==> src/rtl/dct2_2d_pkg.sv <==
`default_nettype none
// ============================================================================
//  Module   : dct2_2d_pkg
//  Purpose  : Shared types and constants for the 2-D DCT-II pipeline: the
//             transpose-buffer sequencer state set, buffer edge size and
//             shift-direction encodings.
//  Revision : 1.0  initial release
// ============================================================================
package dct2_2d_pkg;

  // Vectors per block (transpose buffer edge) and in-block counter width
  localparam int N  = 32;
  localparam int CW = $clog2(N);

  // Buffer direction encodings
  localparam logic DIR_ROW = 1'b0;
  localparam logic DIR_COL = 1'b1;

  // Sequencer states
  typedef enum logic [1:0] {
    FILL   = 2'd0,
    STREAM = 2'd1,
    FLUSH  = 2'd2
  } state_t;

endpackage : dct2_2d_pkg
`default_nettype wire

==> src/rtl/transpose_buffer_ctrl.sv <==
`default_nettype none
// ============================================================================
//  Module   : transpose_buffer_ctrl
//  Purpose  : Sequencer for the 32x32 transpose buffer sitting between the
//             row and column 1-D DCT passes. Rows shift in while the previous
//             block's columns shift out; direction flips every block so the
//             buffer streams at full rate. Valid/ready on both sides and a
//             zero-fill drain for the final block.
//  Revision : 1.0  initial release
// ============================================================================
module transpose_buffer_ctrl
  import dct2_2d_pkg::*;
#(
  parameter int N   = dct2_2d_pkg::N,
  parameter int CW  = dct2_2d_pkg::CW,
  parameter int BCW = 16
) (
  input  logic           clock,
  input  logic           reset,
  input  logic           in_valid,
  output logic           in_ready,
  input  logic           flush,
  output logic           out_valid,
  input  logic           out_ready,
  output logic           out_first,
  output logic           out_last,
  output logic           tb_enable,
  output logic           tb_direction,
  output logic           zero_fill,
  output logic [BCW-1:0] blocks_done
);

  localparam logic [CW-1:0] C_LAST = CW'(N - 1);

  state_t         r_state;
  state_t         w_state_nxt;
  logic [CW-1:0]  r_cnt;
  logic           r_dir;
  logic [BCW-1:0] r_blocks;
  logic           r_flush_pend;

  logic           w_wrap;       // shift on the last vector of a block
  logic           w_pend_eff;   // flush request visible this cycle
  logic           w_pend_set;
  logic           w_blk_inc;

  // Handshakes, buffer enable and next state from current state and inputs
  always_comb begin
    in_ready    = 1'b0;
    out_valid   = 1'b0;
    tb_enable   = 1'b0;
    zero_fill   = 1'b0;
    w_pend_eff  = r_flush_pend;
    w_state_nxt = r_state;

    case (r_state)
      FILL: begin
        in_ready  = 1'b1;
        tb_enable = in_valid;
      end
      STREAM: begin
        out_valid  = 1'b1;
        in_ready   = out_ready;
        tb_enable  = in_valid & out_ready;
        w_pend_eff = r_flush_pend | flush;
      end
      FLUSH: begin
        out_valid = 1'b1;
        zero_fill = 1'b1;
        tb_enable = out_ready;
      end
      default: ;
    endcase

    w_wrap = tb_enable && (r_cnt == C_LAST);

    case (r_state)
      FILL: begin
        if (w_wrap) w_state_nxt = STREAM;
      end
      STREAM: begin
        // A fully resident block with nothing of the next one in yet can
        // start draining immediately; otherwise wait for the block edge.
        if (w_wrap && w_pend_eff)
          w_state_nxt = FLUSH;
        else if (!tb_enable && (r_cnt == '0) && w_pend_eff)
          w_state_nxt = FLUSH;
      end
      FLUSH: begin
        if (w_wrap) w_state_nxt = FILL;
      end
      default: w_state_nxt = FILL;
    endcase

    // A wrap outside FILL means a whole block has left the buffer
    w_blk_inc  = w_wrap && (r_state != FILL);
    // In FILL with nothing shifted in there is nothing to drain
    w_pend_set = flush && ((r_state == STREAM) ||
                           ((r_state == FILL) && (r_cnt != '0)));
  end

  // State, vector counter, direction, block counter and pending flush
  always_ff @(posedge clock) begin
    if (reset) begin
      r_state      <= FILL;
      r_cnt        <= '0;
      r_dir        <= DIR_ROW;
      r_blocks     <= '0;
      r_flush_pend <= 1'b0;
    end else begin
      r_state <= w_state_nxt;
      if (tb_enable) begin
        r_cnt <= w_wrap ? '0 : r_cnt + 1'b1;
      end
      if (w_wrap) begin
        r_dir <= ~r_dir;
      end
      if (w_blk_inc) begin
        r_blocks <= r_blocks + BCW'(1);
      end
      if ((w_state_nxt == FLUSH) && (r_state != FLUSH))
        r_flush_pend <= 1'b0;
      else if (w_pend_set)
        r_flush_pend <= 1'b1;
    end
  end

  assign out_first    = out_valid && (r_cnt == '0);
  assign out_last     = out_valid && (r_cnt == C_LAST);
  assign tb_direction = r_dir;
  assign blocks_done  = r_blocks;

endmodule : transpose_buffer_ctrl
`default_nettype wire

==> config.mk <==
export PLATFORM = asap7
export DESIGN_NAME = transpose_buffer_ctrl
export DESIGN_NICKNAME = d
export VERILOG_FILES = /design/src/rtl/dct2_2d_pkg.sv /design/src/rtl/transpose_buffer_ctrl.sv
export SDC_FILE = /design/constraint.sdc
export NUM_CORES = 1
export LEC_CHECK = 0
export BUFFER_PORTS_ARGS = -buffer_cell BUFx4_ASAP7_75t_R
export CAP_MARGIN = 5
export CORE_MARGIN = 2.5
export CORE_UTILIZATION = 26
export CORNER = TC
export CTS_CLUSTER_DIAMETER = 10
export DETAILED_ROUTE_END_ITERATION = 7
export HOLD_SLACK_MARGIN = 2.0
export SLEW_MARGIN = 25
export SYNTH_ARGS = -nofsm -noshare
export SYNTH_HDL_FRONTEND = slang
export SYNTH_SLANG_ARGS = --single-unit
export TNS_END_PERCENT = 20
==> constraint.sdc <==
# times in ps, capacitances in fF
create_clock -name clock -period 410 [get_ports clock]
set_clock_uncertainty 10 [all_clocks]
set_input_delay 20.5 -clock clock [delete_from_list [all_inputs] [get_ports clock]]
set_output_delay 20.5 -clock clock [all_outputs]
set_load 2 [all_outputs]
==> key figures, run 1 <==
Critical path
  – WP data arrival: 305 ps
  – CP max stage cell: DFFHQNx1
  – Worst Path Max Fanout: 11
  – Max incr delay on CP: 85 ps
  – FF-to-FF End: r_flush_pend$_SDFFE_PP0P_
  – Worst R2R Start: r_state[1]$_SDFF_PP0_
  – Critical Path Stages: 5
  – Crit. End Element: output port
  – Largest delay share family, worst path: buffers and inverters
  – WS Path Type: flop to output port
  – Worst Setup Start Kind: flop
  – R2R setup slack: 88 ps
  – Worst Reg-to-Reg Cells: 8
  – Buf/Inv on CP: 2
  – Critical Path End: tb_enable
  – Worst EP required: 380 ps
  – Critical-path cell list: AND2x2 > AO21x1 > AOI21x1 > INVx1 > BUFx4
  – Worst setup path start: r_state[1]$_SDFF_PP0_

STA
  – Max-slew violation count: 0
  – Final Critical Period: 336 ps
  – Final setup fails: 0
  – Final Hold Viols: 0
  – Slew HR: 46.4%
  – Fin worst setup slack: 74.4 ps
  – RSZ-0062 raised after global routing: false
  – F_max: 2980 MHz
  – Hold slack: 11.1 ps
  – Setup TNS: 0 ps
  – Slew at the pin closest to its max-slew limit: 172 ps
  – Part of the cycle the worst path needs: 81.9%

Power and ir drop
  – Power per cell area: 5250 nW/um^2
  – Peak VDD IR: 1.66 mV
  – Final total power: 0.127 mW
  – Pleak: 25.1 nW

Route
  – Via count: 1308
  – Total routed wirelength: 375 um
  – Vias per inst: 5.52
  – Iter 0 DRT Violations: 30
  – Wire per inst: 1.58 um
  – Drt drc: 0
  – Routed Antenna Nets: 0
  – First drt pass iteration count: 3

Finish
  – Register area: 7.29 sq um
  – Synthesis-to-finish area growth: 23.7%
  – Layout net count: 181
  – Fillers: 348
  – Ratio of cells with drive above 1 in the final layout: 45.1%
  – Antenna cell count: 0
  – Multi-input logic area: 10.5 sq um
  – Final Non-Filler Cells: 237

GRT
  – Pin count of the biggest net entering global routing: 25
  – Vias in the first global route: 1208
  – First-pass GRT wire length: 587 um
  – Total grt overflow: 0
  – Global Route Usage Sum: 2.49%

Floorplan
  – Core Region: 71.9 sq um
  – Die Y: 13.7 um
  – Die ar.: 186 sq um
  – Initial core utilization: 27.1%
  – Die width: 13.7 um
  – IO Pins: 28
  – FP Rows: 31

Clocking
  – Bufs on Longest Clock Path: 2
  – Reg clk slew, reported paths: 48 ps
  – Cts hold-fix bufs: 3
  – CTS tree: done
  – Post-CTS Resized: 0
  – Root Driver: BUFx2
  – Worst-Skew Late Latency: 53 ps
  – H-tree depth: 1
  – Num CTS Buffers: 3
  – # Post-CTS Setup Buffers: 0
  – Clk sinks: 25

Placed design
  – DP Cell Count: 230
  – Final HPWL DP: 291 um
  – Port Buf Inserts: 27
  – Pre-CTS WS: 96.9 ps
  – GP Congestion: 0.539

Synthesis
  – Syn Nets: 152
  – Sequential share of the synthesized area: 37.5%
  – Cells after Synth: 147
  – Seq cells post-synth: 25
  – Ys Warns: 1
  – Mean Syn Cell Area: 0.132 sq um
  – Synthesized cell area: 19.5 sq um
  – Synth Flop Type: DFFHQNx1
  – Netlist cell types: 34
  – Ys async rst share: 0%

Flow run
  – Max_cap viols: 0

Hold path
  – Hold Crit Depth: 5
  – Hold crit path type: input pin to flop

Run status
  – Status: finished clean
-- state kept, by name, summed over array words and instances, names as in the netlist --
signal / cells
r_state: 2
blocks_done: 16
r_cnt: 5
tb_direction: 1
r_flush_pend: 1
-- worst register-to-register path, stage delays in order, from the launching register on --
cell	delay (ps)
DFFHQNx1	85
AND2x2	35
AO21x1	23
AOI21x1	15
INVx1	42
NAND2x2	43
AOI21x1	26
AOI211x1	18
BUFx2	20
-- cell families (layout without fill, tap and decap cells) --
family                    Yosys count  in the layout  share of synthesized area (%)
and+or+nand+nor                    58             58                           30.5
buffers and inverters              30             58                           8.61
DFF                                25             25                           37.5
AOI/OAI and AO/OA                  21             21                           12.4
xor gates and xnor gates           13             13                           11.1
-- layer usage --
layer / track usage, % / vias to the layer above / wire [um]
M1: - / 526 / -
M4: 2.30 / 13 / 53
M3: 4.30 / 61 / 157
M5: 0.420 / 0 / 10
M6: 0 / 0 / 0
M7: 0 / - / 0
M2: 5.22 / 708 / 153
-- worst min-delay path by stage --
stage / endpoint / start / slack (ps)
after CTS: r_state[0]$_SDFF_PP0_ / flush / 12
final: r_state[0]$_SDFF_PP0_ / flush / 11
after detailed placement: r_flush_pend$_SDFFE_PP0P_ / reset / 33
after global routing: r_state[0]$_SDFF_PP0_ / flush / 11
after floorplan: r_flush_pend$_SDFFE_PP0P_ / reset / 6
after global placement: r_flush_pend$_SDFFE_PP0P_ / reset / 33
-- synthesized netlist by cell type, drive strengths merged (3+ instances only) --
| master | n | share of area, % |
|---|---|---|
| OAI21 | 5 | 3.0 |
| AND4 | 3 | 1.7 |
| DFFHQN | 25 | 37 |
| OR3 | 4 | 1.9 |
| OR4 | 4 | 2.2 |
| AND3 | 12 | 6.0 |
| NAND2 | 5 | 2.5 |
| BUF | 7 | 3.4 |
| XNOR2 | 12 | 10 |
| AOI21 | 5 | 3.0 |
| AND2 | 20 | 9.9 |
| NOR2 | 4 | 2.1 |
| INV | 23 | 5.2 |
| OA21 | 5 | 2.6 |
-- power breakdown --
part	switching (mW)	internal (mW)
clock	0.0232	0.0178
sequential	0.00117	0.0730
combinational	0.00568	0.00558
-- cell usage in the layout (no fill, tap or decap), drive strengths merged, types with 4 or more instances in the layout --
cell type  instances
AOI21              5
NOR2               4
OA21               5
AND2              20
OR3                4
NAND2              5
OR4                4
DFFHQN            25
XNOR2             12
OAI21              5
AND3              12
BUF               35
INV               23
-- area by class of cell --
type,count,area share [%]
Clock buffer,4,1.76
Inverter,23,4.18
Multi-Input combinational cell,92,43.6
Sequential cell,25,30.3
Tap cell,62,7.51
Timing Repair Buffer,31,12.7
-- metrics by stage --
step | util (%) | instance area (sq um)
6_report | 33.5 | 24.1
5_1_grt | 33.5 | 24.1
4_1_cts | 33.5 | 24.1
3_5_place_dp | 32.6 | 23.4
3_3_place_gp | 32.6 | 23.4
2_1_floorplan | - | 19.5
(Power assumes the default switching activity.)
==> inputs of run 2 (changes only) <==
clock period = 320 ps   (was 410 ps; I/O delays follow)
==> run 2 against run 1 <==
  * Sequential power up 27%
  * Core utilization up 0.95 points
  * Clock-buffer cell count unchanged
  * Setup slack worse by 64 ps
  * Clock power up 73%
  * Global-route usage about the same
  * Highest routed layer unchanged
  * Cell count up 2.1%
  * Sequential share of layout area down 0.84 points
  * Power up 44%
  * Combinational power up 42%
  * Critical endpoint is now blocks_done[11]$_SDFFE_PP0P_
==> key figures, run 2 (synthesis gave the netlist of run 1 again) <==
Run status
  – Status: finished clean

Finish
  – Most frequent cells in the layout: BUFx4 (27), DFFHQNx1 (25), INVx1 (22)
  – Fillers: 366
  – Layout net count: 186
  – Antenna cell count: 0
  – Number of flip-flops in the largest register: 16
  – Synthesis-to-finish area growth: 27.3%
  – Most common cell after layout, fill and taps aside: BUFx4
  – Ratio of cells with drive above 1 in the final layout: 47.2%
  – Final Non-Filler Cells: 242

STA
  – Part of the cycle the worst path needs: 96.7%
  – F_max: 3230 MHz
  – Fin worst setup slack: 10.5 ps
  – Slew HR: 59.1%
  – Slew at the pin closest to its max-slew limit: 131 ps
  – Final setup fails: 0
  – Final Critical Period: 310 ps
  – Setup TNS: 0 ps
  – Max-slew violation count: 0
  – Final Hold Viols: 0
  – RSZ-0062 raised after global routing: false

Route
  – Vias per inst: 5.28
  – Wire per inst: 1.58 um
  – Drt drc: 0
  – First drt pass iteration count: 2
  – Via count: 1278
  – Routed Antenna Nets: 0
  – Iter 0 DRT Violations: 31
  – Total routed wirelength: 383 um

Critical path
  – Worst Setup Start Kind: flop
  – Worst EP required: 350 ps
  – Critical Path Stages: 6
  – WS Path Type: flop to flop
  – Worst Reg-to-Reg Cells: 6
  – Worst Path Max Fanout: 8
  – WP data arrival: 339 ps
  – Largest delay share family, worst path: simple AND/OR/NAND/NOR gates
  – Critical-path cell list: OR4x1 > OR3x2 > NOR2x2 > AND3x4 > AND3x1 > OA21x2
  – Buf/Inv on CP: 0
  – CP max stage cell: DFFHQNx1
  – Crit. End Element: flop
  – Max incr delay on CP: 74 ps

Clocking
  – Clk sinks: 25
  – Bufs on Longest Clock Path: 2
  – Num CTS Buffers: 3
  – Reg clk slew, reported paths: 48 ps
  – CTS tree: done
  – # Post-CTS Setup Buffers: 0
  – Worst-Skew Late Latency: 53 ps
  – Root Driver: BUFx2
  – H-tree depth: 1

Placed design
  – DP Cell Count: 235
  – GP Congestion: 0.505
  – Final HPWL DP: 305 um
  – Pre-CTS WS: 14.1 ps
  – Port Buf Inserts: 27

Hold path
  – Hold crit path type: input pin to flop
  – Hold Crit Depth: 5

Floorplan
  – IO Pins: 28
  – Initial core utilization: 27.1%
  – Die Y: 13.7 um
  – FP Rows: 31
  – Die ar.: 186 sq um
  – Die width: 13.7 um
  – Core Region: 71.9 sq um

GRT
  – Pin count of the biggest net entering global routing: 18
  – First-pass GRT wire length: 601 um
  – Global Route Usage Sum: 2.51%
  – Total grt overflow: 0
  – Vias in the first global route: 1275

Power and ir drop
  – Pleak: 26.4 nW
  – Power per cell area: 7330 nW/um^2
  – Final total power: 0.182 mW
  – Peak VDD IR: 2.66 mV

Flow run
  – Max_cap viols: 0
-- run 2: where the power goes --
group          internal, mW  switching [mW]
Combinational       0.00792         0.00809
Sequential           0.0935         0.00103
Clock                0.0407          0.0304
Total                 0.142          0.0395
-- run 2: final cells by class --
cell class / count / area (sq um) / share of cell area (%)
tap: 62 / 1.81 / 7.30
inverter: 23 / 1.02 / 4.12
sequential: 25 / 7.29 / 29.4
clock buffer: 4 / 0.656 / 2.65
timing repair buffer: 36 / 3.50 / 14.1
multi-input combinational: 92 / 10.5 / 42.4
-- run 2: worst paths after layout --
check	from	end	slack, ps
worst min register to register	blocks_done[3]$_SDFFE_PP0P_	blocks_done[3]$_SDFFE_PP0P_	59
worst min-delay path	flush	r_state[0]$_SDFF_PP0_	9
worst max register to register	r_cnt[1]$_SDFFE_PP0P_	blocks_done[11]$_SDFFE_PP0P_	10
worst max-delay path	r_cnt[1]$_SDFFE_PP0P_	blocks_done[11]$_SDFFE_PP0P_	10
-- run 2: repair_timing --
item,in CTS,in global routing
hold buffers,3,0
endpoints found under the hold margin,2,0
gates resized for setup,0,1
setup endpoints to repair,0,2
-- run 2: worst min-delay path, stage by stage --
cell and delay [ps]:
BUFx4 19, NAND2x1 8, OA21x2 25, AOI21x1 13, AOI21x1 11
-- run 2: metal layers --
layer,vias up,track usage [%],wire (um)
M1,537,-,-
M2,671,5.21,156
M3,57,4.50,162
M4,13,2.19,52
M5,0,0.442,12
M6,0,0,0
M7,-,0,0
-- run 2: per-stage QoR --
| stage | hold slack (ps) | util [%] | cell area (sq um) |
|---|---|---|---|
| finish | 8.88 | 34.5 | 24.8 |
| global route | 9.68 | 34.5 | 24.8 |
| CTS | 6.94 | 34.4 | 24.8 |
| detailed placement | 28.3 | 33.2 | 23.9 |
| global placement | 28.9 | 33.2 | 23.9 |
| floorplan | 1.69 | - | 19.5 |
==> inputs of run 3 (changes only) <==
CORE_ASPECT_RATIO = 1.4   (was default)
CORE_UTILIZATION = 55   (was 26)
PLACE_DENSITY = 0.8   (was default)
==> run 3 against run 2 <==
  * Global-route usage up 1.3 points
  * Hold slack better by 7.2 ps
  * Sequential power about the same
  * Register-to-register slack better by 3 ps
  * Maximum frequency up 0.86%
  * Wire length down 4.4%
  * Clock power down 44%
  * Critical path depth unchanged
  * Non-clock buffer count unchanged
  * Cell count down 5.0%
  * Combinational power about the same
==> key figures, run 3 (synthesis gave the netlist of run 1 again) <==
GRT
  – Total grt overflow: 0
  – Global Route Usage Sum: 3.84%
  – First-pass GRT wire length: 603 um
  – Vias in the first global route: 1303
  – Pin count of the biggest net entering global routing: 25

Route
  – Via count: 1292
  – Vias per inst: 5.62
  – Drt drc: 0
  – Iter 0 DRT Violations: 25
  – Routed Antenna Nets: 0
  – Wire per inst: 1.59 um
  – First drt pass iteration count: 2
  – Total routed wirelength: 366 um

Hold path
  – Hold crit path type: input pin to flop

Power and ir drop
  – Pleak: 25.8 nW
  – Final total power: 0.150 mW
  – Power per cell area: 6240 nW/um^2
  – Peak VDD IR: 2.75 mV

Critical path
  – Max incr delay on CP: 71 ps
  – WP data arrival: 339 ps
  – CP max stage cell: DFFHQNx1
  – Worst Setup Start Kind: flop
  – Worst EP required: 352 ps
  – Crit. End Element: flop
  – Worst Path Max Fanout: 8
  – Critical-path cell list: OR4x1 > OR3x2 > NOR2x2 > AND5x2 > XNOR2x1 > AND2x4
  – WS Path Type: flop to flop

STA
  – Max-slew violation count: 0
  – F_max: 3260 MHz
  – Part of the cycle the worst path needs: 95.9%
  – Final Hold Viols: 0
  – Final setup fails: 0
  – RSZ-0062 raised after global routing: false
  – Slew at the pin closest to its max-slew limit: 165 ps
  – Setup TNS: 0 ps
  – Hold slack: 16.1 ps
  – Slew HR: 48.4%
  – Final Critical Period: 307 ps

Floorplan
  – Die ar.: 121 sq um
  – Die Y: 12.0 um
  – FP Rows: 25
  – Core Region: 33.5 sq um
  – Initial core utilization: 58.0%
  – Die width: 10.0 um
  – IO Pins: 28

Clocking
  – Bufs on Longest Clock Path: 2
  – H-tree depth: 1
  – CTS tree: done
  – Reg clk slew, reported paths: 40 ps
  – Clk sinks: 25
  – Worst-Skew Late Latency: 50 ps
  – Num CTS Buffers: 3
  – Root Driver: BUFx2
  – # Post-CTS Setup Buffers: 0

Finish
  – Ratio of cells with drive above 1 in the final layout: 47.8%
  – Post-route cell area: 24.1 sq um
  – Layout net count: 186
  – Synthesis-to-finish area growth: 23.6%
  – Fillers: 184
  – Final Non-Filler Cells: 230
  – Antenna cell count: 0
  – Most frequent cells in the layout: BUFx4 (27), DFFHQNx1 (24), INVx1 (22)
  – Number of flip-flops in the largest register: 16
  – Most common cell after layout, fill and taps aside: BUFx4

Placed design
  – Area post-placement: 23.4 sq um
  – GP Congestion: 0.496
  – Final HPWL DP: 297 um
  – Port Buf Inserts: 27
  – DP Cell Count: 222

Run status
  – Status: finished clean

Flow run
  – Max_cap viols: 0
[run 3: what timing repair did]
item,4_1_cts,5_1_grt
endpoints found under the hold margin,2,0
setup endpoints to repair,1,1
resized for setup,1,1
hold buffers,4,0
[run 3: path summary, 6_finish.rpt]
check	end	slack, ps	start	cells after the start
setup / recovery	blocks_done[12]$_SDFFE_PP0P_	13	r_cnt[1]$_SDFFE_PP0P_	6
hold reg to reg	blocks_done[15]$_SDFFE_PP0P_	59	blocks_done[15]$_SDFFE_PP0P_	2
setup reg to reg	blocks_done[12]$_SDFFE_PP0P_	13	r_cnt[1]$_SDFFE_PP0P_	6
hold / removal	r_flush_pend$_SDFFE_PP0P_	16	reset	5
[run 3: final cells by class]
type | count | area (sq um) | area share [%]
Clock buffer | 4 | 0.292 | 1.21
Inverter | 23 | 1.02 | 4.24
Multi-Input combinational cell | 92 | 10.5 | 43.6
Sequential cell | 25 | 7.30 | 30.4
Tap cell | 50 | 1.46 | 6.06
Timing Repair Buffer | 36 | 3.48 | 14.5
[run 3: through the flow]
step / utilization, % / setup slack, ps
global placement: 69.9 / 15.7
CTS: 71.7 / 2.16
detailed placement: 69.9 / 11.9
finish: 71.7 / 13.1
floorplan: - / 28.7
global route: 71.7 / 4.92
[run 3: power by group]
group	internal [mW]	switching, mW	leakage [nW]
sequential	0.0936	0.000919	5.54
clock	0.0128	0.0269	0.273
combinational	0.00785	0.00801	19.9
[run 3: metal layers]
layer / wire length, um / vias up / GRT usage (%) / share of wire [%]
M5: 9 / 0 / 1.24 / 2.5
M3: 190 / 69 / 7.98 / 52
M2: 120 / 671 / 6.84 / 33
M4: 45 / 14 / 2.56 / 12
M7: 0 / - / 0 / 0
M1: - / 538 / - / -
M6: 0 / 0 / 0 / 0
[run 3: critical path: cells and delay by family, from the launching register on]
kind             cells  cell delay (ps)
XOR/XNOR             1               24
flip-flops           1               71
AND/OR/NAND/NOR      5              193
